File: config.mk
export PLATFORM = ihp-sg13g2
export DESIGN_NAME = cpu_sequencer
export DESIGN_NICKNAME = d
export VERILOG_FILES = /design/src/rtl/cpu_ctrl_pkg.sv /design/src/rtl/mem_wait_timer.sv /design/src/rtl/cpu_sequencer.sv
export SDC_FILE = /design/constraint.sdc
export NUM_CORES = 1
export LEC_CHECK = 0
export ABC_AREA = 1
export CORE_MARGIN = 24
export CORE_UTILIZATION = 35
export DETAILED_ROUTE_END_ITERATION = 8
export DONT_BUFFER_PORTS = 1
export PLACE_DENSITY_LB_ADDON = 0.1
export SETUP_SLACK_MARGIN = 0.3
export SYNTH_ARGS = -nofsm -noshare
export SYNTH_HDL_FRONTEND = slang
export SYNTH_SLANG_ARGS = --single-unit
File: constraint.sdc
create_clock -name clk -period 1.3 [get_ports clk]
set_input_delay 0.065 -clock clk [delete_from_list [all_inputs] [get_ports clk]]
set_output_delay 0.065 -clock clk [all_outputs]
set_load 0.05 [all_outputs]
File: src/rtl/cpu_ctrl_pkg.sv
// Shared encodings and defaults for the core control sequencer.
package cpu_ctrl_pkg;

  typedef enum logic [2:0] {
    ST_FETCH  = 3'd0,
    ST_DECODE = 3'd1,
    ST_EXEC   = 3'd2,
    ST_MEM    = 3'd3,
    ST_WB     = 3'd4,
    ST_HALT   = 3'd5,
    ST_FAULT  = 3'd6
  } state_e;

  localparam int MEM_TIMEOUT_DEF = 15;

  localparam logic PC_SEQ = 1'b0;
  localparam logic PC_BR  = 1'b1;

endpackage

File: src/rtl/mem_wait_timer.sv
// Counts memory wait cycles and flags when the allowed wait budget is used up.
module mem_wait_timer #(
  parameter int MEM_TIMEOUT = 15
) (
  input  logic clk,
  input  logic rst_n,
  input  logic clear_i,
  input  logic count_en_i,
  output logic expired_o
);

  localparam int CNT_W = $clog2(MEM_TIMEOUT + 1);

  logic [CNT_W-1:0] count_q;

  // NOTE: sequential state is written with non-blocking assignments so every
  // flop samples its inputs from the same pre-edge values.
  always_ff @(posedge clk or negedge rst_n) begin
    if (!rst_n) begin
      count_q <= '0;
    end else if (clear_i) begin
      count_q <= '0;
    end else if (count_en_i) begin
      count_q <= count_q + CNT_W'(1);
    end
  end

  assign expired_o = (count_q == CNT_W'(MEM_TIMEOUT));

endmodule

File: src/rtl/cpu_sequencer.sv
// Multi-cycle control FSM: fetch, decode, execute, memory and write-back
// strobes for the single-issue core, plus wait timeout and retire counter.
module cpu_sequencer
  import cpu_ctrl_pkg::*;
#(
  parameter int MEM_TIMEOUT = MEM_TIMEOUT_DEF
) (
  input  logic        clk,
  input  logic        rst,
  input  logic        dec_branch,
  input  logic        dec_load_store,
  input  logic        dec_data_reg,
  input  logic        dec_data_imm,
  input  logic        dec_set_flags,
  input  logic        dec_halt,
  input  logic        dec_is_store,
  input  logic        branch_taken,
  input  logic        mem_ready,
  output logic        mem_req,
  output logic        mem_we,
  output logic        mem_instr,
  output logic        ir_load,
  output logic        rf_rd,
  output logic        alu_en,
  output logic        flags_en,
  output logic        rf_we,
  output logic        pc_en,
  output logic        pc_sel,
  output logic        halted,
  output logic        fault,
  output logic [2:0]  state,
  output logic [31:0] instr_count
);

  state_e      state_q, state_d;
  logic [31:0] instr_count_q, instr_count_d;
  logic        retire;
  logic        any_class;
  logic        in_mem_phase;
  logic        tmr_expired;

  assign any_class    = dec_branch | dec_load_store | dec_data_reg | dec_data_imm;
  assign in_mem_phase = (state_q == ST_FETCH) || (state_q == ST_MEM);

  // Any state change clears the timer, which covers every entry into FETCH/MEM.
  mem_wait_timer #(.MEM_TIMEOUT(MEM_TIMEOUT)) u_wait_timer (
    .clk        (clk),
    .rst_n      (rst),
    .clear_i    (state_d != state_q),
    .count_en_i (in_mem_phase && !mem_ready),
    .expired_o  (tmr_expired)
  );

  // NOTE: every signal written here gets a default first so no path leaves a
  // value unassigned, which would otherwise infer a latch.
  always_comb begin
    state_d   = state_q;
    retire    = 1'b0;
    mem_req   = 1'b0;
    mem_we    = 1'b0;
    mem_instr = 1'b0;
    ir_load   = 1'b0;
    rf_rd     = 1'b0;
    alu_en    = 1'b0;
    flags_en  = 1'b0;
    rf_we     = 1'b0;
    pc_en     = 1'b0;
    pc_sel    = PC_SEQ;

    case (state_q)
      ST_FETCH: begin
        mem_req   = 1'b1;
        mem_instr = 1'b1;
        if (mem_ready) begin
          ir_load = 1'b1;
          state_d = ST_DECODE;
        end else if (tmr_expired) begin
          state_d = ST_FAULT;
        end
      end
      ST_DECODE: begin
        rf_rd = 1'b1;
        if (dec_halt)        state_d = ST_HALT;
        else if (!any_class) state_d = ST_FAULT;
        else                 state_d = ST_EXEC;
      end
      ST_EXEC: begin
        alu_en   = 1'b1;
        flags_en = dec_set_flags & (dec_data_reg | dec_data_imm);
        if (dec_branch) begin
          pc_en   = 1'b1;
          pc_sel  = branch_taken ? PC_BR : PC_SEQ;
          retire  = 1'b1;
          state_d = ST_FETCH;
        end else if (dec_load_store) begin
          state_d = ST_MEM;
        end else begin
          state_d = ST_WB;
        end
      end
      ST_MEM: begin
        mem_req = 1'b1;
        mem_we  = dec_is_store;
        if (mem_ready) begin
          if (dec_is_store) begin
            pc_en   = 1'b1;
            retire  = 1'b1;
            state_d = ST_FETCH;
          end else begin
            state_d = ST_WB;
          end
        end else if (tmr_expired) begin
          state_d = ST_FAULT;
        end
      end
      ST_WB: begin
        rf_we   = 1'b1;
        pc_en   = 1'b1;
        retire  = 1'b1;
        state_d = ST_FETCH;
      end
      ST_HALT:  state_d = ST_HALT;
      ST_FAULT: state_d = ST_FAULT;
      default:  state_d = ST_FAULT;
    endcase
  end

  assign instr_count_d = retire ? instr_count_q + 32'd1 : instr_count_q;

  always_ff @(posedge clk or negedge rst) begin
    if (!rst) begin
      state_q       <= ST_FETCH;
      instr_count_q <= '0;
    end else begin
      state_q       <= state_d;
      instr_count_q <= instr_count_d;
    end
  end

  assign state       = state_q;
  assign instr_count = instr_count_q;
  assign halted      = (state_q == ST_HALT);
  assign fault       = (state_q == ST_FAULT);

endmodule

==> metrics list, run 1 <==
- The run finished, with violations left.
* Violated checks: fanout limit, setup timing
- Grt total ovfl: 0
- For the pin with the worst max-slew slack, the measured transition is between 0.3 and 0.4 ns.
* CTS sink count: 39
* Element type at the critical path start: flip-flop
- In this run the cell area of the synthesized design comes to around 3600 um^2.
- Clock-pin slew was measured on the worst setup and hold paths at ~0.05 ns.
- Power spread over the standard cell area amounts to roughly 820 nW/um^2.
- Clock Tree Buf Depth: 2
* Yosys warnings: 1
- In the routed layout, each cell is associated on average with a via count of 5.18.
- Data on the critical path is required at its endpoint by between 1 and 1.5 ns.
- In the post-route analysis, the smallest setup slack over all paths is -0.00174 ns.
- CTS tree: done
* Pin count of the biggest net entering global routing: 40
- Avg WL per Cell: 24.6 um
* Placement row count: 26
* Synthesis-to-layout area growth: 44.7%
- Router iterations before antenna repair: 4
- Starting utilization of the core area: a little over a third
- Synthesis produced a netlist with a net count of 225.
- Port Buffer Count: 0
- Number of slew-limit violations in the final report: 0
* Hpwl dp: between 5000 and 6000 um
- Synthesis inferred 39 register bits.
* Post-Layout Cell Count: 326
- Fraction of the cycle the final worst path needs: 100%
* Most common cell after layout, fill and taps aside: sg13g2_buf_1
- Endpoint arrival time on the critical path: approximately 1.4 ns
* DP Cell Count: between 200 and 300
* Number of global-route vias before repair: 1762
* Hold Path Class: in2async
* Number of routed nets with antenna violations: 0
- During I/O placement, the number of pins put on the boundary was a little under 60.
* Post-synth top area share: between 50% and 60%
- Critical Path End Type: flip-flop
- The die is 149 um wide.
- The clock arrives with between 0.008 and 0.009 ns of skew.
- Iteration-0 DRC count of the detailed router: approximately 100
- The average instance in the mapped netlist occupies ~17 um^2.
* Worst-Skew Late Latency: between 0.2 and 0.25 ns
- Rel. slew slack: between 80% and 90%
- Remaining routing DRC violations: 0
- The floorplan step set the die height to 149 um.
- Max frequency: just under 800 MHz
* TritonCTS Buffers: 9
- RSZ-0062 raised after global routing: true
- For this floorplan the total number of well-tap instances is 0.
* Leading post-synthesis cells by cell area: sg13g2_dfrbpq_1, sg13g2_xnor2_1, sg13g2_nand2_1
- For this design the static power due to leakage is around 330 nW.
- Of all cell types, the one taking the most synthesized area is sg13g2_dfrbpq_1.
* Antenna violations before repair: 0
- DP Area: roughly 4000 um^2
* Maximum ir drop on the vdd rail: 6990 uV
* Number of max-fanout violations in the final report: 1
- Most used cells in the layout excluding fill and tap cells: sg13g2_buf_1, sg13g2_inv_1, sg13g2_dfrbpq_2, sg13g2_nor2_2
* Sequential cell area fraction in the yosys report: between 50% and 60%
- Synthesis instantiated 24 different standard cells from the library.
* Highest net fanout along the worst path: 4
* Number of diodes added for antenna fixing: 0
- Count of endpoints failing setup in the final report: 3
- For this run, the post-layout net count is approximately 330.
* Critical setup path kind: reg2reg
- Number of hold violations in the final report: 0
- Detailed Route WL: around 8000 um
- Shortest period the worst path allows: about 1.3 ns
* Gate count of the mapped netlist: roughly 210
- The routed layout has 1690 vias.
- The clock tree synthesis step divided the H-tree into 3 levels.
- At the end of routability-driven placement, the weighted congestion stood at approximately 0.54.
* Post-route standard cell area excluding fillers: approximately 5000 um^2
* Buffer cell driving the clock tree root: sg13g2_buf_4
* Die outline area: about 22000 um^2
- Placeable Area: around 9900 um^2
- Global routing used between 4 and 5% of the available tracks across all layers.
- Number of max-cap violations: 0
* Share of post-route cells with drive strength above 1: a little over 40%
- The first global-routing pass estimated approximately 12000 um of wire.
==> repair_timing <==
item | in CTS | in global routing
setup endpoints to repair | 44 | 49
endpoints found under the hold margin | 39 | 39
pin swaps | 9 | 20
gates resized for setup | 51 | 66
setup buffers | 23 | 17
==> metal layers <==
| layer | vias to the layer above | routed length (um) | share of wire [%] | GRT usage (%) |
|---|---|---|---|---|
| Metal1 | 934 | - | - | - |
| Metal2 | 736 | 4600 | 57 | 12.6 |
| Metal3 | 20 | 3290 | 41 | 7.35 |
| Metal4 | 0 | 133 | 1.7 | 0.105 |
| Metal5 | - | 0 | 0 | 0 |
==> final timing paths <==
kind / from / to / slack (ns) / cells past startpoint
min: rst / instr_count[26] / 0.05 / 1
max in group asynchronous: rst / instr_count[12] / 1.21 / 1
min in group clk: mem_ready / state[0] / 0.05 / 3
max reg2reg: state[1] / u_wait_timer.count_q[1] / -0.002 / 13
min reg2reg: instr_count[21] / instr_count[21] / 0.32 / 1
max: state[1] / u_wait_timer.count_q[1] / -0.002 / 13
==> through the flow <==
step | utilization (%) | hold WS (ns) | TNS (ns) | setup slack (ns) | power [mW]
floorplan | - | 0.162 | -0.238 | -0.0436 | 2.73
global placement | 40.5 | 0.198 | 0 | 0.0595 | 2.97
detailed placement | 40.5 | 0.200 | 0 | 0.0313 | 2.97
CTS | 46.2 | -0.0400 | 0 | 0.0458 | 3.77
global route | 52.0 | 0.0230 | -1.70 | -0.141 | 4.44
finish | 52.0 | 0.0526 | -0.00216 | -0.00174 | 4.25
==> state kept, by name, indices dropped and copies added (netlist names) <==
| name | count |
|---|---|
| instr_count | 32 |
| u_wait_timer.count_q | 4 |
| state | 3 |
==> critical path, cell delays in order, from the launching register on <==
cell and delay [ns]:
sg13g2_dfrbpq_2 0.23, sg13g2_buf_8 0.09, sg13g2_buf_16 0.07, sg13g2_nand2_2 0.04, sg13g2_buf_2 0.09, sg13g2_inv_4 0.04, sg13g2_a21oi_2 0.06, sg13g2_nor3_2 0.04
sg13g2_nand3b_1 0.16, sg13g2_nor3_2 0.11, sg13g2_inv_1 0.06, sg13g2_nand2_1 0.05, sg13g2_nand2b_2 0.09, sg13g2_nor2_2 0.07
==> kinds of logic (layout without fill, tap and decap cells) <==
group | after synthesis | after routing | synth area share (%)
and+or+nand+nor | 102 | 102 | 26.7
DFF | 39 | 39 | 53.6
buffers and inverters | 33 | 145 | 5.81
xor gates and xnor gates | 24 | 24 | 9.78
AOI/OAI and AO/OA | 16 | 16 | 4.08
==> cell usage after synthesis <==
cell type / count
sg13g2_dfrbpq_1: 39
sg13g2_inv_1: 28
sg13g2_nand2_1: 24
sg13g2_nor2_1: 18
sg13g2_xnor2_1: 15
sg13g2_a21oi_1: 13
sg13g2_nand4_1: 9
sg13g2_nor2b_1: 9
sg13g2_xor2_1: 9
sg13g2_nand3_1: 8
sg13g2_nor2_2: 6
sg13g2_nor3_1: 6
sg13g2_nand2_2: 5
sg13g2_nand2b_1: 5
sg13g2_nor3_2: 3
sg13g2_o21ai_1: 3
sg13g2_and2_1: 2
sg13g2_buf_4: 2
sg13g2_inv_2: 2
sg13g2_nand3b_1: 2
sg13g2_nor2b_2: 2
sg13g2_nor4_2: 2
sg13g2_and3_1: 1
sg13g2_inv_4: 1
==> where the power goes <==
| part | total (mW) | switching, mW | internal (mW) |
|---|---|---|---|
| registers | 1.89 | 0.0746 | 1.81 |
| logic | 1.77 | 1.02 | 0.751 |
| clock network | 0.584 | 0.285 | 0.299 |
| total | 4.25 | 1.38 | 2.86 |
==> area by class of cell <==
class                      instances  area [um^2]
fill                             563         4750
sequential                        39         1950
multi-input combinational        142         1620
timing repair buffer              99         1200
inverter                          31          209
clock buffer                      14          167
clock inverter                     1         5.44
Power figures use the tool's default switching activity.
==> inputs of run 2 (changes only) <==
--- a/config.mk
+++ b/config.mk
@@ -11,7 +11,6 @@
 export DETAILED_ROUTE_END_ITERATION = 8
 export DONT_BUFFER_PORTS = 1
 export PLACE_DENSITY_LB_ADDON = 0.1
-export SETUP_SLACK_MARGIN = 0.3
 export SYNTH_ARGS = -nofsm -noshare
 export SYNTH_HDL_FRONTEND = slang
 export SYNTH_SLANG_ARGS = --single-unit
==> metrics list, run 2 (synthesis results as in run 1) <==
* Rel. slew slack: 88.0% (+0.30 points)
- The average vias per placed instance came to 5.27 (+1.7%).
- The count of maximum capacitance violations is 0 (unchanged).
- Among the stages of the critical path, the cell type that occurs most often is sg13g2_nand2_1.
- The sink count of the clock tree was 39 (unchanged).
- Number of slew-limit violations in the final report: 0 (unchanged)
* Placeable Area: 9910 um^2 (unchanged)
* Number of routed nets with antenna violations: 0 (unchanged)
- The aggregate negative setup slack is -0.00783 ns (-0.00567 ns).
- Router iterations before antenna repair: 4 (unchanged)
* Slew of the pin with the lowest slew margin: 0.301 ns (-0.00753 ns)
- The worst supply voltage drop on vdd is 5370 uV (-23%).
- Worst-Skew Late Latency: 0.23 ns (about the same)
* Antenna violations before repair: 0 (unchanged)
- Worst-path cell chain: nand2_1, inv_1, nand2_1, nor2_2, nor2b_2, nand4_1, buf_4, nor4_2, buf_1, xor2_1
- The count of routing violations after the opening detailed-route iteration was 69 (-34%).
- The detailed router used layers up to and including Metal5.
* Remaining routing DRC violations: 0 (unchanged)
* Worst setup skew after layout: 0.00345 ns (-0.00497 ns)
- DP Cell Count: 269 (-0.37%)
- TritonCTS built the clock tree.
- Most common cell after layout, fill and taps aside: sg13g2_buf_1
- First-pass GRT wire length: 10900 um (-7.3%)
- Die W: 149 um (unchanged)
- The final-stage net count was 311 (-6.6%).
- The number of global-route vias before repair came to 1596 (-9.4%).
- Share of post-route cells with drive strength above 1: 23.0% (-18 points)
- The average wire length per cell after detail routing was 24.2 um (-1.6%).
- Synthesis-to-layout area growth: 23.8%
- Number of hold violations in the final report: 0 (unchanged)
- The post-route fraction of the period consumed by the critical path came to 101% (+0.47 points).
- The routed wire length is 7360 um (-8.2%).
- Clock Tree Buf Depth: 2 (unchanged)
- Critical Path End Type: flip-flop
* Crit path setup slack, layout: -0.00783 ns (-0.00609 ns)
- Slowest-stage cell, CP: sg13g2_nor4_2
- Shortest period the worst path allows: 1.31 ns (+0.00609 ns)
- Buffer cell driving the clock tree root: sg13g2_buf_4
- TritonCTS Buffers: 9 (unchanged)
- Hold Path Class: in2reg
- STA classifies the critical path startpoint as a flip-flop.
- DR WL Metal4: 47 um (-65%)
* Tot Pwr: 3.60 mW (-15%)
- Number of diodes added for antenna fixing: 0 (unchanged)
- Pin count of the biggest net entering global routing: 40 (unchanged)
- The highest net fanout along the worst path was 7 (+3).
- The total number of vias came to 1603 (-5.1%).
- The data arrival time of the critical path was 1.40 ns (about the same).
* Combined global-route utilization of all metal layers: 4.59% (-0.26 points)
* Count of endpoints failing setup in the final report: 1 (-2)
* RSZ-0062 raised after global routing: true
- The well tap count was 0 (unchanged).
* Reg2reg start: instr_count[1]
- The worst slack on hold paths is 0.0336 ns (-0.0189 ns).
- The power density over cell area came to 817 nW/um^2 (-0.87%).
* Violated checks: fanout limit, setup timing
- Most used cells in the layout excluding fill and tap cells: sg13g2_buf_1, sg13g2_inv_1, sg13g2_dfrbpq_2, sg13g2_dfrbpq_1, sg13g2_nand2_1
* Starting utilization of the core area: 36.0% (unchanged)
- The run finished, with violations left.
* R2R setup slack: -0.008 ns (about the same)
- Max frequency: 765 MHz (-0.47%)
- The area of the die came to 22200 um^2 (unchanged).
- Clock-pin transition on the worst setup and hold timing paths: 0.04 ns (about the same)
- The worst setup path is of the reg2reg kind.
* Standby leakage power: 357 nW (+6.8%)
* Worst path buffer plus inverter count: 3 (-2)
- The delay of the slowest cell on the worst path is 0.21 ns (-0.02 ns).
- The number of max-fanout violations in the final report was 1 (unchanged).
- The Metal3 wirelength from detailed routing came to 3080 um (-6.4%).
* Grt total ovfl: 0 (unchanged)
- Max FFs per register: 32 (unchanged)
- On the critical path the largest part of the delay comes from simple AND/OR/NAND/NOR gates.
- The number of I/O port buffers was 0 (unchanged).
- Metal2 wire length: 4230 um (-8.0%)
* H-tree level count: 3 (unchanged)
- The most critical setup path has its startpoint at instr_count[1].
- Post-Layout Cell Count: 304 (-6.7%)
* RePlAce Congestion: 0.536 (-0.87%)
- The required time at the endpoint of the critical path is 1.40 ns (about the same).
* Placement row count: 26 (unchanged)
- The die span in y was 149 um (unchanged).
* Hpwl dp: 5700 um (+1.6%)
- The top-level I/O count is 58 (unchanged).
* Startpoint of the most critical hold path: mem_ready
==> run 2: cell count changes in the layout (fill, tap and decap cells not counted), moves of 6 or more <==
cell           delta
sg13g2_buf_2     -11
sg13g2_nor2_1    +12
sg13g2_buf_8     -18
sg13g2_inv_4      -6
sg13g2_nor2_2    -12
sg13g2_buf_1     +10
==> run 2: worst paths after layout <==
kind | to | depth (start not counted)
min in group asynchronous | instr_count[26] | 1
setup reg to reg | instr_count[29] | 10
hold / removal | state[0] | 3
setup / recovery | instr_count[29] | 10
max in group asynchronous | instr_count[12] | 1
hold reg to reg | instr_count[21] | 1
==> run 2: tightest hold or removal path, delay by kind of cell <==
| family | cells | cell delay (ns) |
|---|---|---|
| AO/OA/AOI/OAI | 1 | 0.07 |
| AND/OR/NAND/NOR | 2 | 0.08 |
==> run 2: metal layers <==
metal   vias to the layer above  track usage, %
Metal1                      890               -
Metal2                      699            12.2
Metal3                       12            6.84
Metal4                        2               0
Metal5                        -               0
==> run 2: final cells by class <==
class,count,area (um^2)
fill,635,5500
sequential,39,1950
multi-input combinational,142,1500
timing repair buffer,77,611
inverter,31,178
clock buffer,14,167
clock inverter,1,5.44
==> run 2: repair_timing <==
action / CTS / global route
pin swaps: 0 / 13
setup buffers: 2 / 17
resized for setup: 1 / 14
endpoints found under the hold margin: 39 / 39
setup endpoints to repair: 6 / 18
gates cloned: 0 / 0
==> run 2: report_power, final <==
| part | switching, mW | internal, mW | total [mW] |
|---|---|---|---|
| Sequential | 0.0640 | 1.81 | 1.88 |
| Combinational | 0.846 | 0.288 | 1.13 |
| Clock | 0.288 | 0.299 | 0.588 |
| Total | 1.20 | 2.40 | 3.60 |
==> run 2: through the flow <==
step	util (%)	instance area, um^2	worst slack, ns
CTS	42.2	4180	0.00405
global placement	40.3	4000	0.00926
finish	44.5	4410	-0.00783
detailed placement	40.3	4000	-0.00144
global route	44.5	4410	-0.109
floorplan	-	3610	-0.0436
==> inputs of run 3 (changes only) <==
--- a/config.mk
+++ b/config.mk
@@ -6,11 +6,13 @@
 export NUM_CORES = 1
 export LEC_CHECK = 0
 export ABC_AREA = 1
+export CAP_MARGIN = 20
 export CORE_MARGIN = 24
 export CORE_UTILIZATION = 35
 export DETAILED_ROUTE_END_ITERATION = 8
 export DONT_BUFFER_PORTS = 1
-export PLACE_DENSITY_LB_ADDON = 0.1
+export PLACE_DENSITY = 0.54
+export SETUP_SLACK_MARGIN = 0.1
 export SYNTH_ARGS = -nofsm -noshare
 export SYNTH_HDL_FRONTEND = slang
 export SYNTH_SLANG_ARGS = --single-unit
==> metrics list, run 3 (synthesis results as in run 1) <==
- The flow ran to the end, but the final reports show violations.
- The checks that failed: fanout limit.
- Port Buffer Count: 0 (unchanged)
- The overall overflow remaining after global route is 0 (unchanged).
- Worst path buffer plus inverter count: 3 (unchanged)
- The number of flip-flops under the largest register name is 32 (unchanged).
- CTS sink count: 39 (unchanged)
* Hold Path Class: in2async
- The post-route fraction of the period consumed by the critical path was 96.1% (-4.5 points).
* RSZ-0062 raised after global routing: true
* Number of max-fanout violations in the final report: 1 (unchanged)
- Number of vias in the routed layout: 1603 (unchanged)
- The number of slew-limit violations in the final report was 0 (unchanged).
* Buffer cell driving the clock tree root: sg13g2_buf_4
* Antenna violations before repair: 0 (unchanged)
- Max frequency: 800 MHz (+4.6%)
* Number of diodes added for antenna fixing: 0 (unchanged)
* Setup TNS after final layout: 0 ns (+0.00783 ns)
- The die span in y was 149 um (unchanged).
- Hpwl dp: 5410 um (-5.0%)
* Endpoint arrival time on the critical path: 1.35 ns (-0.05 ns)
- The die extent in x was 149 um (unchanged).
- First-pass GRT wire length: 10800 um (-0.86%)
- The delay of the slowest cell on the worst path was 0.19 ns (-0.02 ns).
- The Metal3 capacity usage during global routing came to 7.69% (+0.85 points).
- Critical path required time: 1.40 ns (about the same)
* Highest net fanout along the worst path: 7 (unchanged)
* Worst setup skew after layout: 0.00339 ns (-0.0000664 ns)
- Grouping stages by cell kind, the critical path spends the most delay in simple AND/OR/NAND/NOR gates.
* RePlAce Congestion: 0.528 (-1.5%)
- Iteration-0 DRC count of the detailed router: 79 (+14%)
- TritonCTS built the clock tree.
- The final-stage net count was 319 (+2.6%).
- Leaving out fill and tap cells, the most frequent cell in the layout is sg13g2_buf_1.
- Share of post-route cells with drive strength above 1: 29.2% (+6.1 points)
- The area growth from synthesis to layout is 29.3%.
- Rel. slew slack: 87.2% (-0.76 points)
- The number of remaining DRC errors was 0 (unchanged).
* Num ports: 58 (unchanged)
- The number of global-route vias before repair came to 1639 (+2.7%).
* Most heavily used metal layer in global routing: Metal2
- Clock Tree Buf Depth: 2 (unchanged)
* Count of endpoints failing setup in the final report: 0 (-1)
- Tot Pwr: 3.73 mW (+3.7%)
- The worst setup path is launched from a flip-flop.
* Worst-Skew Late Latency: 0.23 ns (about the same)
- Avg WL per Cell: 23.7 um (-2.0%)
- Pin count of the biggest net entering global routing: 40 (unchanged)
* Worst-path cell chain: nand2_2, nor2_2, nand3_1, nor2b_2, nand4_1, buf_4, nor3_2, buf_1, buf_2, xnor2_1
- Detailed Route WL: 7400 um (+0.53%)
* Number of routed nets with antenna violations: 0 (unchanged)
* Number of max-cap violations: 0 (unchanged)
- The starting density of the core came to 36.0% (unchanged).
- Placeable Area: 9910 um^2 (unchanged)
- The well tap count is 0 (unchanged).
- Standby leakage power: 349 nW (-2.2%)
* Post-route standard cell area excluding fillers: 4610 um^2 (+4.5%)
* Most used cells in the layout excluding fill and tap cells: sg13g2_buf_1, sg13g2_inv_1, sg13g2_dfrbpq_2, sg13g2_dfrbpq_1, sg13g2_nand2_1
- The average vias per placed instance came to 5.14 (-2.6%).
- The number of detailed-route iterations in the first pass was 4 (unchanged).
* Global routing Metal2 resource utilization: 11.0% (-1.2 points)
- Maximum ir drop on the vdd rail: 9200 uV (+71%)
* Number of hold violations in the final report: 0 (unchanged)
- Critical Path End Type: flip-flop
* Fraction of Metal4 tracks used by global routing: 0.147% (+0.15 points)
- The global-route usage over all layers is 4.61% (+0.018 points).
* TritonCTS Buffers: 9 (unchanged)
- The area of placed instances was 4000 um^2 (unchanged).
- Die outline area: 22200 um^2 (unchanged)
- Critical setup path kind: reg2reg
- Among all stages on the critical path, the largest delay is contributed by sg13g2_dfrbpq_2.
- The standard-cell row count is 26 (unchanged).
- Shortest period the worst path allows: 1.25 ns (-0.0580 ns)
- Slew of the pin with the lowest slew margin: 0.320 ns (+0.0191 ns)
- H-tree level count: 3 (unchanged)
* Clock-pin transition on the worst setup and hold timing paths: 0.04 ns (about the same)
* Cell Pwr Density: 810 nW/um^2 (-0.78%)
-- run 3: worst paths after layout --
check                                        start                       to  slack [ns]  cells past startpoint
setup / recovery                    instr_count[5]          instr_count[28]        0.05                     10
setup reg to reg                    instr_count[5]          instr_count[28]        0.05                     10
hold reg to reg            u_wait_timer.count_q[2]  u_wait_timer.count_q[2]        0.33                      2
min in group clk                         mem_ready                 state[0]        0.05                      3
max in group asynchronous                      rst          instr_count[11]        1.22                      1
hold / removal                                 rst          instr_count[25]        0.05                      1
-- run 3: metal layers --
metal / wire [um] / up-vias
Metal2: 4010 / 679
Metal3: 3260 / 14
Metal1: - / 910
Metal5: 0 / -
Metal4: 134 / 0
-- run 3: per-stage QoR --
stage	setup slack [ns]	util, %	cells	hold WS, ns
floorplan	-0.0436	-	214	0.162
finish	0.0502	46.5	312	0.0477
detailed placement	0.0187	40.3	269	0.182
CTS	0.0322	43.0	294	-0.0664
global placement	0.0285	40.3	269	0.182
global route	-0.0719	46.5	312	0.00500
-- run 3: layout make-up --
class,instances,area [um^2]
Sequential cell,39,1950
Clock buffer,14,167
Inverter,31,180
Timing Repair Buffer,85,762
Multi-Input combinational cell,142,1540
Fill cell,620,5300
Clock inverter,1,5.44
-- run 3: timing repair --
action / in CTS / in global routing
pin swaps: 9 / 10
gates resized for setup: 8 / 37
setup endpoints to repair: 18 / 34
hold endpoints to repair: 39 / 39
setup buffers: 10 / 17
-- run 3: worst register-to-register path: stages (launching register included) --
cell	delay, ns
sg13g2_dfrbpq_2	0.19
sg13g2_nand2_2	0.05
sg13g2_nor2_2	0.07
sg13g2_nand3_1	0.13
sg13g2_nor2b_2	0.08
sg13g2_nand4_1	0.11
sg13g2_buf_4	0.13
sg13g2_nor3_2	0.11
sg13g2_buf_1	0.10
sg13g2_buf_2	0.08
sg13g2_xnor2_1	0.08
-- run 3: report_power, final --
part           internal [mW]  switching [mW]
sequential              1.81          0.0640
clock                  0.299           0.291
combinational          0.373           0.891
